### config.mk
export PLATFORM = ihp-sg13g2
export DESIGN_NAME = do_receiver
export DESIGN_NICKNAME = d
export VERILOG_FILES = /design/src/rtl/do_receiver.sv
export SDC_FILE = /design/constraint.sdc
export NUM_CORES = 1
export LEC_CHECK = 0
export BUFFER_PORTS_ARGS = -buffer_cell sg13g2_buf_2
export CAP_MARGIN = 30
export CORE_UTILIZATION = 35
export DETAILED_ROUTE_END_ITERATION = 10
export GPL_ROUTABILITY_DRIVEN = 1
export PLACE_DENSITY = 0.57
export SLEW_MARGIN = 20
export SYNTH_ARGS = -nofsm -noshare
export SYNTH_HDL_FRONTEND = slang
export SYNTH_SLANG_ARGS = --single-unit
export TNS_END_PERCENT = 100
### constraint.sdc
create_clock -name clk -period 1.3 [get_ports clk]
set_clock_uncertainty 0.15 [all_clocks]
set_input_delay 0 -clock clk [delete_from_list [all_inputs] [get_ports clk]]
set_output_delay 0 -clock clk [all_outputs]
set_load 0.03 [all_outputs]
### src/rtl/do_receiver.sv
`timescale 1ns/1ps
// -----------------------------------------------------------------------------
// do_receiver
//   Receive end of the LWC DO port. Consumes the do_* stream, assembles 32-bit
//   segment headers and the final status word (MSB first, BUSW/8 bytes per
//   beat), strips them, and forwards segment payload with byte enables.
//   Pad bytes beyond the segment length are dropped.
//
// Parameters
//   BUSW        DO bus width: 8, 16 or 32
//
// Ports
//   clk         clock, all logic on posedge
//   rst         synchronous reset, active low
//   do_data     DO data, byte 0 in [BUSW-1:BUSW-8]
//   do_valid    DO beat valid
//   do_last     DO last beat of the operation (ends the status word)
//   do_ready    DO beat accepted when do_valid & do_ready
//   hdr_valid   one-cycle pulse: segment header decoded
//   seg_type    header [31:28], held until the next header
//   seg_flags   header [27:24], held
//   seg_len     header [15:0] byte count, held
//   pld_data    payload data (pass-through of do_data in a segment)
//   pld_keep    payload byte enables, MSB byte first
//   pld_valid   payload beat valid
//   pld_ready   payload sink ready
//   pld_last    final beat of the current segment
//   stat_valid  one-cycle pulse: status word received
//   stat_ok     1 = success (0xE), 0 = failure (0xF), held until next status
//   err         sticky protocol error, cleared only by reset
// -----------------------------------------------------------------------------
module do_receiver #(
    parameter int BUSW = 32
) (
    input  logic                clk,
    input  logic                rst,
    input  logic [BUSW-1:0]     do_data,
    input  logic                do_valid,
    input  logic                do_last,
    output logic                do_ready,
    output logic                hdr_valid,
    output logic [3:0]          seg_type,
    output logic [3:0]          seg_flags,
    output logic [15:0]         seg_len,
    output logic [BUSW-1:0]     pld_data,
    output logic [BUSW/8-1:0]   pld_keep,
    output logic                pld_valid,
    input  logic                pld_ready,
    output logic                pld_last,
    output logic                stat_valid,
    output logic                stat_ok,
    output logic                err
);

    localparam int NB     = BUSW / 8;
    localparam int HBEATS = 32 / BUSW;
    localparam int CW     = (HBEATS > 1) ? $clog2(HBEATS) : 1;

    localparam logic [3:0] T_PT   = 4'h4;
    localparam logic [3:0] T_CT   = 4'h5;
    localparam logic [3:0] T_TAG  = 4'h8;
    localparam logic [3:0] T_OK   = 4'hE;
    localparam logic [3:0] T_FAIL = 4'hF;

    typedef enum logic [1:0] {
        S_HDR = 2'd0,
        S_PLD = 2'd1,
        S_ERR = 2'd2
    } state_t;

    state_t          state_q;
    logic [CW-1:0]   cnt_q;
    logic [31:0]     hdr_q;
    logic [15:0]     rem_q;
    logic            hdr_valid_q;
    logic            stat_valid_q;
    logic            stat_ok_q;
    logic [3:0]      seg_type_q;
    logic [3:0]      seg_flags_q;
    logic [15:0]     seg_len_q;
    logic            err_q;

    logic [31:0]     hdr_d;
    logic [15:0]     rem_d;
    logic            word_done;
    logic            seg_end;
    logic            in_pld;

    // Remaining-byte decrement that clamps at zero instead of wrapping.
    function automatic logic [15:0] sat_sub(input logic [15:0] rem);
        logic [15:0] r;
        r = '0;
        if (rem > 16'(NB)) begin
            r = rem - 16'(NB);
        end
        return r;
    endfunction

    // Byte enables for the current beat: full bus unless fewer than NB bytes
    // remain, in which case only the top 'rem' byte lanes are valid.
    function automatic logic [NB-1:0] keep_mask(input logic [15:0] rem);
        logic [NB-1:0] m;
        m = '1;
        if (rem < 16'(NB)) begin
            m = ~({NB{1'b1}} >> rem);
        end
        return m;
    endfunction

    // New bytes enter at the bottom so the first byte received ends up in
    // [31:24]. For a 32-bit bus the shift discards the old word entirely.
    assign hdr_d     = (hdr_q << BUSW) | 32'(do_data);
    assign word_done = (cnt_q == CW'(HBEATS - 1));
    assign rem_d     = sat_sub(rem_q);
    assign seg_end   = (rem_q <= 16'(NB));

    // Outputs are forced quiet while rst is asserted, before the edge lands.
    assign in_pld     = rst && (state_q == S_PLD);
    assign do_ready   = rst && ((state_q == S_PLD) ? pld_ready : 1'b1);
    assign pld_valid  = in_pld && do_valid && !do_last;
    assign pld_data   = in_pld ? do_data : '0;
    assign pld_keep   = in_pld ? keep_mask(rem_q) : '0;
    assign pld_last   = in_pld && seg_end;

    assign hdr_valid  = hdr_valid_q;
    assign seg_type   = seg_type_q;
    assign seg_flags  = seg_flags_q;
    assign seg_len    = seg_len_q;
    assign stat_valid = stat_valid_q;
    assign stat_ok    = stat_ok_q;
    assign err        = err_q;

    // Header assembly register: partial words are invalidated through cnt_q,
    // so the data itself needs no reset.
    always_ff @(posedge clk) begin
        if (state_q == S_HDR && do_valid) begin
            hdr_q <= hdr_d;
        end
    end

    always_ff @(posedge clk) begin
        if (!rst) begin
            state_q      <= S_HDR;
            cnt_q        <= '0;
            rem_q        <= '0;
            hdr_valid_q  <= 1'b0;
            stat_valid_q <= 1'b0;
            stat_ok_q    <= 1'b0;
            seg_type_q   <= '0;
            seg_flags_q  <= '0;
            seg_len_q    <= '0;
            err_q        <= 1'b0;
        end else begin
            hdr_valid_q  <= 1'b0;
            stat_valid_q <= 1'b0;
            case (state_q)
                S_HDR: begin
                    if (do_valid) begin
                        if (!word_done) begin
                            cnt_q <= cnt_q + CW'(1);
                            if (do_last) begin
                                state_q <= S_ERR;
                                err_q   <= 1'b1;
                            end
                        end else begin
                            cnt_q <= '0;
                            if (hdr_d[31:28] == T_OK || hdr_d[31:28] == T_FAIL) begin
                                // The status word must close the operation.
                                if (do_last) begin
                                    stat_valid_q <= 1'b1;
                                    stat_ok_q    <= (hdr_d[31:28] == T_OK);
                                end else begin
                                    state_q <= S_ERR;
                                    err_q   <= 1'b1;
                                end
                            end else if (hdr_d[31:28] == T_PT || hdr_d[31:28] == T_CT ||
                                         hdr_d[31:28] == T_TAG) begin
                                if (do_last) begin
                                    state_q <= S_ERR;
                                    err_q   <= 1'b1;
                                end else begin
                                    hdr_valid_q <= 1'b1;
                                    seg_type_q  <= hdr_d[31:28];
                                    seg_flags_q <= hdr_d[27:24];
                                    seg_len_q   <= hdr_d[15:0];
                                    // An empty segment has no payload beats.
                                    if (hdr_d[15:0] != 16'd0) begin
                                        rem_q   <= hdr_d[15:0];
                                        state_q <= S_PLD;
                                    end
                                end
                            end else begin
                                state_q <= S_ERR;
                                err_q   <= 1'b1;
                            end
                        end
                    end
                end
                S_PLD: begin
                    // do_last inside a segment is fatal even if the sink stalls.
                    if (do_valid && do_last) begin
                        state_q <= S_ERR;
                        err_q   <= 1'b1;
                    end else if (do_valid && pld_ready) begin
                        rem_q <= rem_d;
                        if (seg_end) begin
                            state_q <= S_HDR;
                        end
                    end
                end
                S_ERR: begin
                    err_q <= 1'b1;
                end
                default: begin
                    state_q <= S_ERR;
                    err_q   <= 1'b1;
                end
            endcase
        end
    end

endmodule
Word level (Yosys, flattened, before mapping)
Cells that the tools add are included.
{"block": "classes", "n_eq_ne": 21, "order_cmp": 3, "n_shift": 1, "n_bitwise": 9, "reduce_logical": 22, "n_addsub": 2, "mux": 37}
{"cell": "$mux W16", "n": 9}
{"cell": "$mux W32", "n": 1}
{"cell": "$pmux W16 S2", "n": 1}
{"cell": "$mux W2", "n": 11}
{"cell": "$gt A16 B3 Y1 const B", "n": 1}
{"cell": "$le A16 B3 Y1 const B", "n": 1}
{"cell": "$lt A16 B3 Y1 const B", "n": 1}
{"cell": "$reduce_bool A16 Y1", "n": 1}
{"cell": "$shr A4 B16 Y4 const A", "n": 1}
{"cell": "$sub A16 B3 Y16 const B", "n": 1}
{"cell": "$eq A4 B4 Y1 const B", "n": 3}
{"cell": "$mux W1", "n": 11}
{"cell": "$ne A2 B2 Y1 const B", "n": 5}
{"cell": "$reduce_and A9 Y1", "n": 1}
{"cell": "$eq A4 B3 Y1 const B", "n": 2}
{"cell": "$mux W4", "n": 2}
{"cell": "$ne A2 B1 Y1 const B", "n": 4}
{"cell": "$not A1 Y1", "n": 8}
{"cell": "$logic_and A1 B1 Y1", "n": 7}
{"cell": "$reduce_and A7 Y1", "n": 1}
{"cell": "$pmux W2 S3", "n": 1}
{"cell": "$reduce_and A6 Y1", "n": 1}
{"cell": "$reduce_or A6 Y1", "n": 1}
{"cell": "$ne A5 B4 Y1 const B", "n": 1}
{"cell": "other kinds (17)", "n": 19}
{"block": "totals", "output_inout_bits": 67, "ff_bits": 47, "inputBits": 37, "wordCells": 105}

Longest topological paths before layout
Gate-level depths: netlist of the first run.
{"block": "logic_depth", "ltp_word": 8, "mapped_depth": 8, "mapped_depth_nobuf": 5}

Least setup slack after synthesis of the first run
OpenSTA, ideal clock, no wires.
{"block": "synth_path", "path_kind": "flip-flop to flip-flop", "startpoint": "reg rem_q[9]", "endpoint": "reg rem_q[3]", "t_required_ns": 1.029, "n_path_buf": 0, "path_stages_with_launch": 6, "synth_period_minus_slack_ns": 1.414, "setup_ns": 0.121, "arrival_time_ns": 1.142, "setup_slack_ns": -0.114, "path_cell_list": "dfrbpq_1 -> nor4_2 -> nand4_1 -> o21ai_1 -> a221oi_1 -> or3_1"}
{"block": "synth_via", "elab_chain_cells": 5}
{"element": "from (decl)", "line_no": "74", "text": "logic [15:0] rem_q;"}
{"element": "from (signal assigned)", "line_no": "188", "text": "rem_q <= hdr_d[15:0];"}
{"element": "from (signal assigned)", "line_no": "205", "text": "rem_q <= rem_d;"}
{"element": "$gt A16 B3 Y1", "line_no": "93", "text": "if (rem > 16'(NB)) begin"}
{"element": "$mux W16", "line_no": "93"}
{"element": "$mux W16", "line_no": "204", "text": "end else if (do_valid && pld_ready) begin"}
{"element": "$mux W16", "line_no": "201", "text": "if (do_valid && do_last) begin"}
{"element": "$pmux W16 S2", "line_no": "156", "text": "case (state_q)"}
No other way between the ends. The select of a mux whose other input is x is not followed.
A chain may end at the register's enable or synchronous reset.

Worst setup path in the final report of the first run
{"block": "layout_path", "startpoint": "reg rem_q[10]", "endpoint": "reg rem_q[12]"}
{"block": "layout_via", "elab_chain_cells": 5, "elab_cells_between_ends": 6, "classes_between": "add/sub (1); order compare (1); mux (4)"}
{"element": "$sub A16 B3 Y16 / $gt A16 B3 Y1 (equally long branches)", "line_no": "94, 93"}
{"element": "$mux W16 (*)", "line_no": "93"}
{"element": "$mux W16 (*)", "line_no": "204"}
{"element": "$mux W16 (*)", "line_no": "201"}
{"element": "$pmux W16 S2 (*)", "line_no": "156"}
Every way passes the cells marked *; elsewhere a longest branch is shown, timed or not. The select of a mux whose other input is x is not followed.

==> Implementation_results.wiki, run 1 <==
{| class="wikitable"
! Metric !! Value
|-
| Final setup fails || 21
|-
| Biggest fanout along the worst timing path || 3
|-
| Non-filler instance count after layout || roughly 660
|-
| Final wirelength || ~17 mm
|-
| Number of library cell types mapped by synthesis || 26
|-
| Failing checks || negative setup slack
|-
| Placeable Area || 14200 um2
|-
| Number of H-tree levels || 3
|-
| Final Critical Period || 1450 ps
|-
| Clock Sinks || 46
|-
| Number of nets with antenna violations after detailed routing || 0
|-
| CP Data Required Time || 1270 ps
|-
| Wire length of the first global-routing pass || 25.1 mm
|-
| Final nets || 692
|-
| Wire length the detailed router placed on Metal2 || 9.10 mm
|-
| Post-route fraction of the period consumed by the critical path || 111%
|-
| Overall Global Routing Usage || 9.09%
|-
| Vias in the first global route || 3727
|-
| Leakage power total || 409 nW
|-
| Vias per Instance || around 5.5
|-
| CP arrival || 1420 ps
|-
| Cell Count Post-Placement || 595
|-
| Number of hold violations in the final report || 0
|-
| Hold Path Class || in -> out
|-
| Internal Dissipation || 0.00244 W
|-
| Metal4 routed WL || about 550 um
|-
| Clock network latency to the later pin of the worst-skew pair || between 200 and 250 ps
|-
| Critical path capture point type || flip-flop
|-
| Status || finished, violations left
|-
| CP Class || reg -> reg
|-
| Buffer cell driving the clock tree root || sg13g2_buf_4
|-
| Drt drc || 0
|-
| Share of post-route cells with drive strength above 1 || slightly above 30%
|-
| Max-cap violations || 0
|-
| Portion of the post-synthesis area used by sequential elements || 43.5%
|-
| Share of power burned in registers || between 60% and 70%
|-
| Number of filler cells placed in the layout || a little under 800
|-
| TritonCTS Buffers || 9
|-
| Well-tap cell count || 0
|-
| Cell with the most instances after synthesis || sg13g2_nand2_1
|-
| Number of antenna diodes || 0
|-
| Dominant cells by area after synthesis || sg13g2_dfrbpq_1, sg13g2_and2_1, sg13g2_nand2_1, sg13g2_a21oi_1, sg13g2_nand2b_1
|-
| Commonest cells post-synth || sg13g2_nand2_1, sg13g2_dfrbpq_1, sg13g2_and2_1
|-
| Clock network power share || between 20% and 30%
|-
| Buffer depth of the longest clock path || 2
|-
| Share of the synthesized area in the top cell type || around 43%
|-
| Standard-cell rows || 31
|-
| Slew at the pin closest to its max-slew limit || between 300 and 400 ps
|-
| Area of the mapped netlist || 5180 um2
|-
| Number of port buffers || 103
|-
| Max Clk Rate || 0.690 GHz
|-
| Setup ws final || -148 ps
|-
| Area overhead of the layout relative to synthesis || 70.2%
|-
| Startpoint types || flip-flop
|-
| Count of mapped cells out of synthesis || 364
|-
| Part of the total power dissipated in combinational logic || between 10 and 15%
|-
| Via count || about 3600
|-
| Net load switching power || roughly 0.00058 W
|-
| Number of primary I/O pins || 104
|-
| 1st-pass router iterations || 4
|-
| Pins over their fanout limit || 0
|-
| Clock input transition at the sequential cells of the worst setup and hold paths || around 50 ps
|-
| Final slew viol count || 0
|-
| Effective utilization at floorplan || 36.4%
|-
| Violation count after the first detailed-route iteration || between 200 and 250
|-
| Peak supply drop || 0.00721 V
|-
| Proportion of total power due to net switching || 19.2%
|-
| Pin count of the biggest net entering global routing || 9
|-
| Average wire per cell in the routed design || 25.5 um
|-
| Metal3 Wirelength || about 7.1 mm
|-
| Remaining Overflow, GRT || 0
|-
| Die Outline Area || roughly 25000 um2
|-
| Cell taking the most area after synthesis || sg13g2_dfrbpq_1
|-
| Setup Slack @ Placement || -174 ps
|-
| Initial antenna violation count || 0
|-
| Total number of yosys warnings || 1
|-
| Number of register bits inferred by synthesis || 46
|-
| Slew margin rel. || between 80 and 90%
|-
| RSZ-0062 raised after global routing || yes
|-
| Final RePlAce weighted congestion || 0.548
|-
| CTS tree || done
|-
| Sum of net half-perimeters after detailed placement || ~13 mm
|-
| DIE HEIGHT || approximately 160 um
|-
| Flip-flop cell with the highest count after synthesis || sg13g2_dfrbpq_1
|-
| Die width || 157 um
|-
| Power density over cell area || between 300 and 400 nW/um2
|-
| Mean area per synthesized cell || approximately 14 um2
|}
[cells in the final DEF (no fill, tap or decap), types with 4 or more instances in the layout]
cell / netlist / layout
sg13g2_buf_2: 1 / 100
sg13g2_buf_1: 27 / 85
sg13g2_nand2_1: 49 / 47
sg13g2_buf_8: 0 / 47
sg13g2_tiehi: 1 / 46
sg13g2_dfrbpq_1: 46 / 39
sg13g2_and2_1: 42 / 33
sg13g2_a21oi_1: 35 / 32
sg13g2_dlygate4sd3_1: 0 / 29
sg13g2_nand2b_1: 26 / 25
sg13g2_nor2_1: 20 / 15
sg13g2_nand4_1: 15 / 15
sg13g2_o21ai_1: 14 / 14
sg13g2_nand3_1: 14 / 14
sg13g2_a221oi_1: 14 / 14
sg13g2_buf_4: 0 / 13
sg13g2_inv_1: 11 / 12
sg13g2_a21o_1: 10 / 10
sg13g2_and2_2: 0 / 9
sg13g2_nand3b_1: 7 / 7
sg13g2_dfrbpq_2: 0 / 7
sg13g2_nor4_1: 8 / 6
sg13g2_nor2_2: 0 / 5
sg13g2_nor4_2: 2 / 4
sg13g2_nor3_1: 7 / 4
[kinds of logic after synthesis]
logic type	after synthesis	share of synthesized area [%]
mux	2	0.700
other cells	1	0.140
compound gates	76	15.6
buf+inv	39	5.11
flops	46	43.5
simple gates	200	35.0
[timing repair]
item | CTS | global route
hold buffers | 29 | 0
pin swaps | 29 | 25
gates resized for setup | 88 | 47
setup endpoints to repair | 70 | 73
endpoints found under the hold margin | 38 | 0
setup buffers | 15 | 9
[cell type report]
type                    instances  area [um2]  area share [%]
multi-input cells             278        2770            31.4
inverters                      11        61.7           0.699
repair buffers                263        3230            36.6
tie cells                      46         334            3.78
clock buffers                  13         160            1.81
flip-flops and latches         46        2270            25.7
clock inverters                 2        10.9           0.123
[power by group through the flow]
stage / clock network, W / logic (W) / registers (W)
floorplan: 0 / 0.000141 / 0.00199
global placement: 0 / 0.000318 / 0.00197
detailed placement: 0 / 0.000322 / 0.00197
CTS: 0.000671 / 0.000399 / 0.00195
global route: 0.000725 / 0.000473 / 0.00195
finish: 0.000641 / 0.000437 / 0.00195
[sequential cells by signal, indices dropped and copies added, names as in the netlist]
signal      flops
rem_q          16
seg_len        16
seg_flags       4
seg_type        4
state_q         2
err             1
hdr_valid       1
stat_ok         1
stat_valid      1
[path summary, 6_finish.rpt]
check,slack [ps],startpoint,end,cells past startpoint
worst max-delay path,-150,rem_q[10],rem_q[12],8
worst min-delay path,70,do_data[21],pld_data[21],3
worst max register to register,-150,rem_q[10],rem_q[12],8
worst min register to register,140,seg_type[1],seg_type[1],2
[per-layer routing]
metal   GRT usage (%)  share of wire [%]
Metal4         0.0742                3.3
Metal2           23.4                 54
Metal5              0                  0
Metal3           13.9                 42
[through the flow]
stage / hold slack (ps) / setup TNS, ps / utilization [%] / total power (W) / cell area [um2]
floorplan: -51.2 / -565 / - / 0.00213 / 5540
global placement: 30.2 / -970 / 50.8 / 0.00229 / 7220
detailed placement: 33.3 / -2200 / 50.8 / 0.00230 / 7220
CTS: 70.0 / -2690 / 60.1 / 0.00302 / 8560
global route: 72.9 / -5420 / 62.0 / 0.00314 / 8830
finish: 69.0 / -2150 / 62.0 / 0.00303 / 8830
[worst max-delay path: stages (launching register included)]
cell	delay (ps)
sg13g2_dfrbpq_2	190
sg13g2_nor4_2	200
sg13g2_buf_2	140
sg13g2_buf_2	80
sg13g2_and4_2	190
sg13g2_buf_2	100
sg13g2_a221oi_1	70
sg13g2_nand3b_1	110
sg13g2_a21o_1	120
(Power assumes the default switching activity.)
==> inputs of run 2 (changes only) <==
--- a/config.mk
+++ b/config.mk
@@ -7,10 +7,12 @@
 export LEC_CHECK = 0
 export BUFFER_PORTS_ARGS = -buffer_cell sg13g2_buf_2
 export CAP_MARGIN = 30
+export CORE_ASPECT_RATIO = 1.5
 export CORE_UTILIZATION = 35
 export DETAILED_ROUTE_END_ITERATION = 10
 export GPL_ROUTABILITY_DRIVEN = 1
-export PLACE_DENSITY = 0.57
+export PLACE_DENSITY = 0.55
+export SKIP_CTS_REPAIR_TIMING = 1
 export SLEW_MARGIN = 20
 export SYNTH_ARGS = -nofsm -noshare
 export SYNTH_HDL_FRONTEND = slang
==> constraint.sdc (replaced) <==
create_clock -name clk -period 1.7 [get_ports clk]
set_clock_uncertainty 0.15 [all_clocks]
set_input_delay 0 -clock clk [delete_from_list [all_inputs] [get_ports clk]]
set_output_delay 0 -clock clk [all_outputs]
set_load 0.03 [all_outputs]
==> run 2 against run 1 <==
Sequential cell count unchanged. Clock power rose by 5.5%. Highest routed layer unchanged. Combinational power down 41%. Critical endpoint is now rem_q[3]. Cell count fell by 12%. Global-route usage fell by 0.88 points. The flow finishes with violations (negative hold slack). Via count decreased by 12%. Utilization fell by 11 points. Largest power group unchanged. Routed wire length is 12% lower. Setup slack gained 250 ps. Count of clock-buffer cells in the layout shrank 4. Register-to-register slack better by 260 ps. Sequential share of layout area rose by 4.8 points.
==> Implementation_results.wiki, run 2 (same netlist as run 1, synthesis figures left out) <==
{| class="wikitable"
! Metric !! Value
|-
| Status || finished, violations left
|-
| Remaining Overflow, GRT || 0 (unchanged)
|-
| Number of primary I/O pins || 104 (unchanged)
|-
| Final setup fails || 0 (-100%)
|-
| Overall Global Routing Usage || 8.21% (-0.88 points)
|-
| Most common cell after layout, fill and taps aside || sg13g2_buf_2
|-
| Area overhead of the layout relative to synthesis || 42.6%
|-
| Final Critical Period || roughly 1600 ps
|-
| Proportion of total power due to net switching || 17.9% (-1.2 points)
|-
| Pins over their fanout limit || 0 (unchanged)
|-
| Clock Sinks || 46 (unchanged)
|-
| Cell Count Post-Placement || 532 (-11%)
|-
| Number of antenna diodes || 0 (unchanged)
|-
| Hold WS || -7.00 ps (-76.0 ps)
|-
| Wire length of the first global-routing pass || 22.1 mm (-12%)
|-
| Biggest fanout along the worst timing path || 7 (+4)
|-
| Share of post-route cells with drive strength above 1 || 21.1% (-9.1 points)
|-
| Critical path capture point type || flip-flop
|-
| Final RePlAce weighted congestion || 0.573 (+4.6%)
|-
| Slew margin rel. || 83.9% (-1.2 points)
|-
| CP Class || in -> reg
|-
| Startpoint types || primary input
|-
| Number of H-tree levels || 3 (unchanged)
|-
| Average wire per cell in the routed design || 25.5 um (+0.29%)
|-
| Non-filler instance count after layout || 577 (-12%)
|-
| Power Total || 0.00243 W (-20%)
|-
| Internal Dissipation || 0.00199 W (-18%)
|-
| Die width || 134 um (-14%)
|-
| Hold Crit Depth || 4 (+1)
|-
| Leakage power total || 483 nW (+18%)
|-
| Final nets || 614 (-11%)
|-
| Setup Slack @ Placement || 150 ps (+324 ps)
|-
| Setup ws final || 99.4 ps (+248 ps)
|-
| RSZ-0062 raised after global routing || no
|-
| Cell Area, Placed || 6650 um2 (-8.0%)
|-
| Failing checks || negative hold slack
|-
| Violation count after the first detailed-route iteration || 221 (-3.9%)
|-
| Net load switching power || 0.000436 W (-25%)
|-
| Vias in the first global route || 3148 (-16%)
|-
| Drt drc || 0 (unchanged)
|-
| Sum of net half-perimeters after detailed placement || 11.8 mm (-5.9%)
|-
| Setup crit end || rem_q[3]
|-
| Die Outline Area || 24700 um2 (+0.71%)
|-
| Clock network latency to the later pin of the worst-skew pair || 180 ps (-50 ps)
|-
| Effective utilization at floorplan || 35.6% (-0.87 points)
|-
| Max Clk Rate || 0.625 GHz
|-
| Critical-path cell with the highest stage delay || sg13g2_dlygate4sd3_1
|-
| Layout Cell Area excl Fill || 7390 um2 (-16%)
|-
| Standard-cell rows || 39 (+26%)
|-
| Peak supply drop || 0.00292 V (-60%)
|-
| Power density over cell area || 329 nW/um2 (-4.1%)
|-
| Register-to-Register Setup Slack || 110 ps (+260 ps)
|-
| Max-cap violations || 0 (unchanged)
|-
| 1st-pass router iterations || 4 (unchanged)
|-
| Post-route fraction of the period consumed by the critical path || about 94%
|-
| Number of hold violations in the final report || 1 (+1)
|-
| Final core occ || 50.7% (-11 points)
|-
| Placeable Area || 14600 um2 (+2.4%)
|-
| Final wirelength || 14.7 mm (-12%)
|-
| Well-tap cell count || 0 (unchanged)
|-
| DIE HEIGHT || 184 um (+17%)
|-
| Part of the total power dissipated in combinational logic || 10.5% (-3.9 points)
|-
| Vias per Instance || 5.58 (+0.95%)
|-
| Clock input transition at the sequential cells of the worst setup and hold paths || 30 ps (-20 ps)
|-
| Via count || 3219 (-12%)
|-
| Final slew viol count || 0 (unchanged)
|-
| Number of nets with antenna violations after detailed routing || 0 (unchanged)
|-
| CP Data Required Time || 1610 ps (+340 ps)
|-
| TritonCTS Buffers || 9 (unchanged)
|-
| Launching element of the worst setup path || do_data[29]
|-
| Hold Path Class || in -> reg
|-
| CTS tree || done
|-
| CP arrival || 1510 ps (+90 ps)
|-
| Slew at the pin closest to its max-slew limit || 405 ps (+29.9 ps)
|-
| Clock network power share || 27.8% (+6.6 points)
|-
| Biggest cell delay along the critical path || 370 ps (+170 ps)
|-
| Commonest cells after routing, fill and taps aside || sg13g2_buf_2, sg13g2_nand2_1, sg13g2_buf_1, sg13g2_dfrbpq_1, sg13g2_tiehi
|-
| Reg2reg path depth || 7 (-1)
|-
| Share of power burned in registers || 61.7% (-2.7 points)
|-
| Destination of the worst register-to-register timing path || rem_q[6]
|-
| Buffer depth of the longest clock path || 2 (unchanged)
|-
| Buffer cell driving the clock tree root || sg13g2_buf_8
|-
| Worst path cell trace || dlygate4sd3_1 > buf_2 > nor2b_1 > nor4_1 > buf_1 > nand2_1 > a221oi_1 > or3_1
|-
| Number of port buffers || 103 (unchanged)
|-
| Initial antenna violation count || 0 (unchanged)
|-
| FF-to-FF Start || rem_q[9]
|-
| Pin count of the biggest net entering global routing || 9 (unchanged)
|}
## run 2: cell types whose count changed in the layout (fill, tap and decap cells not counted), moves of 7 or more
cell / before / now
sg13g2_buf_8: 47 / 12
sg13g2_dfrbpq_1: 39 / 46
sg13g2_and2_1: 33 / 42
sg13g2_dfrbpq_2: 7 / 0
sg13g2_buf_1: 85 / 47
sg13g2_and2_2: 9 / 0
sg13g2_buf_4: 13 / 1
## run 2: metrics by stage
step,hold slack [ps],setup TNS [ps]
floorplan,-51.2,0
global placement,28.8,0
detailed placement,31.6,0
CTS,-164,-24.9
global route,5.67,0
finish,-7.00,0
## run 2: area by class of cell
class	instances	area, um2
fill	911	7190
multi-input combinational	278	2670
sequential	46	2250
timing repair buffer	185	1850
tie	46	334
clock buffer	9	212
inverter	11	59.9
clock inverter	2	10.9
## run 2: metal layers
metal | routed length, um | up-vias | GRT usage (%)
Metal1 | - | 1691 | -
Metal2 | 8600 | 1457 | 22.7
Metal3 | 5600 | 71 | 11.4
Metal4 | 530 | 0 | 0.0187
Metal5 | 0 | - | 0
## run 2: critical path: cells and delay by family
family	cells	cell delay [ps]
AND/OR/NAND/NOR	4	680
AO/OA/AOI/OAI	1	190
buffers and inverters	3	650
## run 2: worst min-delay path by stage
stage,to,start
2_1_floorplan,rem_q[15],do_data[15]
4_1_cts,seg_flags[2],do_data[26]
5_1_grt,rem_q[5],do_data[5]
6_report,state_q[0],do_valid
3_5_place_dp,seg_flags[2],do_data[26]
3_3_place_gp,seg_flags[2],do_data[26]
## run 2: power groups by stage
| stage | Clock [W] | Combinational (W) | Sequential (W) |
|---|---|---|---|
| 2_1_floorplan | 0 | 0.000106 | 0.00152 |
| 3_3_place_gp | 0 | 0.000210 | 0.00151 |
| 3_5_place_dp | 0 | 0.000212 | 0.00151 |
| 4_1_cts | 0.000704 | 0.000212 | 0.00150 |
| 5_1_grt | 0.000746 | 0.000282 | 0.00150 |
| 6_report | 0.000676 | 0.000256 | 0.00150 |
==> inputs of run 3 (changes only) <==
==> constraint.sdc (replaced) <==
create_clock -name clk -period 1.7 [get_ports clk]
set_clock_uncertainty 0.15 [all_clocks]
set_input_delay 0.17 -clock clk [delete_from_list [all_inputs] [get_ports clk]]
set_output_delay 0.17 -clock clk [all_outputs]
set_load 0.03 [all_outputs]
==> run 3 against run 2 <==
Critical endpoint is now pld_keep[3]. Cell area shrank 6.3%. Routed wire length fell by 4.3%. Critical path depth shrank 2. Register-to-register slack barely moved. Largest cell class unchanged. The run now ends clean. Largest power group unchanged.
==> Implementation_results.wiki, run 3 (same netlist as run 1, synthesis figures left out) <==
{| class="wikitable"
! Metric !! Value
|-
| Status || finished, final reports clean
|-
| Critical path capture point type || output pin
|-
| Vias in the first global route || 3141 (-0.22%)
|-
| Net load switching power || 0.000434 W (-0.32%)
|-
| Wire length of the first global-routing pass || 21.7 mm (-2.0%)
|-
| Part of the total power dissipated in combinational logic || 9.2% (-1.3 points)
|-
| Critical-path cell with the highest stage delay || sg13g2_nor4_2
|-
| Standard-cell rows || 39 (unchanged)
|-
| CTS tree || done
|-
| Number of antenna diodes || 0 (unchanged)
|-
| Well-tap cell count || 0 (unchanged)
|-
| Biggest cell delay along the critical path || 270 ps (-100 ps)
|-
| Commonest cells after routing, fill and taps aside || sg13g2_buf_2, sg13g2_nand2_1, sg13g2_buf_1, sg13g2_dfrbpq_1, sg13g2_tiehi
|-
| Placeable Area || 14600 um2 (unchanged)
|-
| Sum of net half-perimeters after detailed placement || 11.8 mm (-0.34%)
|-
| Die width || 134 um (unchanged)
|-
| Hold Path Class || in -> reg
|-
| Count of cell instances traversed by the critical path || 6 (-2)
|-
| Violation count after the first detailed-route iteration || 144 (-35%)
|-
| CP arrival || 1290 ps (-220 ps)
|-
| Clock Sinks || 46 (unchanged)
|-
| Pins over their fanout limit || 0 (unchanged)
|-
| Launching element of the worst setup path || rem_q[4]
|-
| Number of nets with antenna violations after detailed routing || 0 (unchanged)
|-
| CP Data Required Time || 1380 ps (-230 ps)
|-
| Drt drc || 0 (unchanged)
|-
| Highest-utilization routing layer at the global route stage || Metal2
|-
| Final wirelength || 14.1 mm (-4.3%)
|-
| Slew at the pin closest to its max-slew limit || 362 ps (-42.9 ps)
|-
| 1st-pass router iterations || 4 (unchanged)
|-
| Number of filler cells placed in the layout || 928 (+1.9%)
|-
| Metal3 track demand over resource in global routing || 11.4% (+0.058 points)
|-
| Power density over cell area || 346 nW/um2 (+5.3%)
|-
| Via count || 3107 (-3.5%)
|-
| Number of port buffers || 103 (unchanged)
|-
| Final Critical Period || 1610 ps (+13.2 ps)
|-
| Overall Global Routing Usage || 8.02% (-0.20 points)
|-
| Peak supply drop || 0.00432 V (+48%)
|-
| Clock network power share || 28.3% (+0.5 points)
|-
| Number of primary I/O pins || 104 (unchanged)
|-
| RSZ-0062 raised after global routing || no
|-
| Reg2reg path depth || 7 (unchanged)
|-
| Biggest fanout along the worst timing path || 5 (-2)
|-
| TritonCTS Buffers || 9 (unchanged)
|-
| Buffer depth of the longest clock path || 2 (unchanged)
|-
| Clock input transition at the sequential cells of the worst setup and hold paths || 30 ps (about the same)
|-
| Worst path cell trace || nor4_2 > nand4_1 > buf_1 > nor3_1 > a21oi_1 > buf_2
|-
| Hold Crit Depth || 3 (-1)
|-
| Power Total || 0.00240 W (-1.4%)
|-
| Proportion of total power due to net switching || 18.1% (+0.19 points)
|-
| GRT Metal4 Usage || 0.112% (+0.094 points)
|-
| Number of hold violations in the final report || 0 (-1)
|-
| Effective utilization at floorplan || 35.6% (unchanged)
|-
| FF-to-FF Start || state_q[0]
|-
| Share of power burned in registers || 62.5% (+0.8 points)
|-
| Final slew viol count || 0 (unchanged)
|-
| Leakage power total || 504 nW (+4.3%)
|-
| CP Class || reg -> out
|-
| Area overhead of the layout relative to synthesis || 33.5%
|-
| Buffer cell driving the clock tree root || sg13g2_buf_8
|-
| Final RePlAce weighted congestion || 0.563 (-1.7%)
|-
| Buf/Inv on CP || 2 (-1)
|-
| Slew margin rel. || 85.6% (+1.7 points)
|-
| Die Outline Area || 24700 um2 (unchanged)
|-
| Initial antenna violation count || 0 (unchanged)
|-
| Remaining Overflow, GRT || 0 (unchanged)
|-
| Final nets || 586 (-4.6%)
|-
| Post-route fraction of the period consumed by the critical path || 94.9% (+0.78 points)
|-
| Share of post-route cells with drive strength above 1 || 22.2% (+1.1 points)
|-
| DIE HEIGHT || 184 um (unchanged)
|-
| Average wire per cell in the routed design || 25.7 um (+0.56%)
|-
| Startpoint types || flip-flop
|-
| Final core occ || 47.5% (-3.2 points)
|-
| Global-route track usage on Metal2 || 21.7% (-1.1 points)
|-
| Category of cells accounting for the largest share of critical-path delay || simple AND/OR/NAND/NOR gates
|-
| Start point of the worst min-delay path || do_data[25]
|-
| Most common cell after layout, fill and taps aside || sg13g2_buf_2
|-
| Clock network latency to the later pin of the worst-skew pair || 180 ps (about the same)
|-
| Pin count of the biggest net entering global routing || 9 (unchanged)
|-
| Final setup fails || 0 (unchanged)
|-
| Vias per Instance || 5.66 (+1.4%)
|-
| Max-cap violations || 0 (unchanged)
|-
| Number of H-tree levels || 3 (unchanged)
|-
| Max Clk Rate || 0.620 GHz (-0.82%)
|-
| Internal Dissipation || 0.00196 W (-1.6%)
|}
run 3: cell type report:
type	instances	area, um2	share of cell area, %
clock inverter	2	10.9	0.157
sequential	46	2250	32.6
clock buffer	9	212	3.07
inverter	11	59.9	0.865
tie	46	334	4.82
timing repair buffer	157	1380	19.9
multi-input combinational	278	2670	38.6
run 3: final timing paths:
kind,endpoint,slack (ps)
max,pld_keep[3],90
min,seg_flags[1],20
max reg2reg,seg_len[8],120
min reg2reg,seg_type[1],130
run 3: layer usage:
metal	vias up	part of all wire, %	routed length, um
Metal2	1412	58	8120
Metal3	65	40	5580
Metal4	0	2.8	391
Metal5	-	0	0
Metal1	1630	-	-
run 3: power by group through the flow:
stage | Sequential [W] | Clock [W] | Combinational, W
after detailed placement | 0.00151 | 0 | 0.000215
after floorplan | 0.00152 | 0 | 0.000106
final | 0.00150 | 0.000679 | 0.000220
after global placement | 0.00151 | 0 | 0.000216
after global routing | 0.00150 | 0.000737 | 0.000244
after CTS | 0.00150 | 0.000699 | 0.000216
run 3: per-stage QoR:
stage / hold slack, ps / setup TNS (ps) / std cells / worst slack, ps / cell area (um2)
global route: 10.2 / 0 / 549 / 4.73 / 6920
CTS: 5.68 / -2170 / 546 / -134 / 6870
global placement: 117 / 0 / 535 / 64.8 / 6650
detailed placement: 119 / 0 / 535 / 65.4 / 6650
finish: 21.8 / 0 / 549 / 86.2 / 6920
floorplan: 119 / 0 / 409 / 238 / 5510
run 3: tightest hold or removal path, delay by kind of cell:
| family | cells | cell delay [ps] |
|---|---|---|
| AND/OR/NAND/NOR | 1 | 30 |
| buffers and inverters | 1 | 60 |
| AO/OA/AOI/OAI | 1 | 50 |
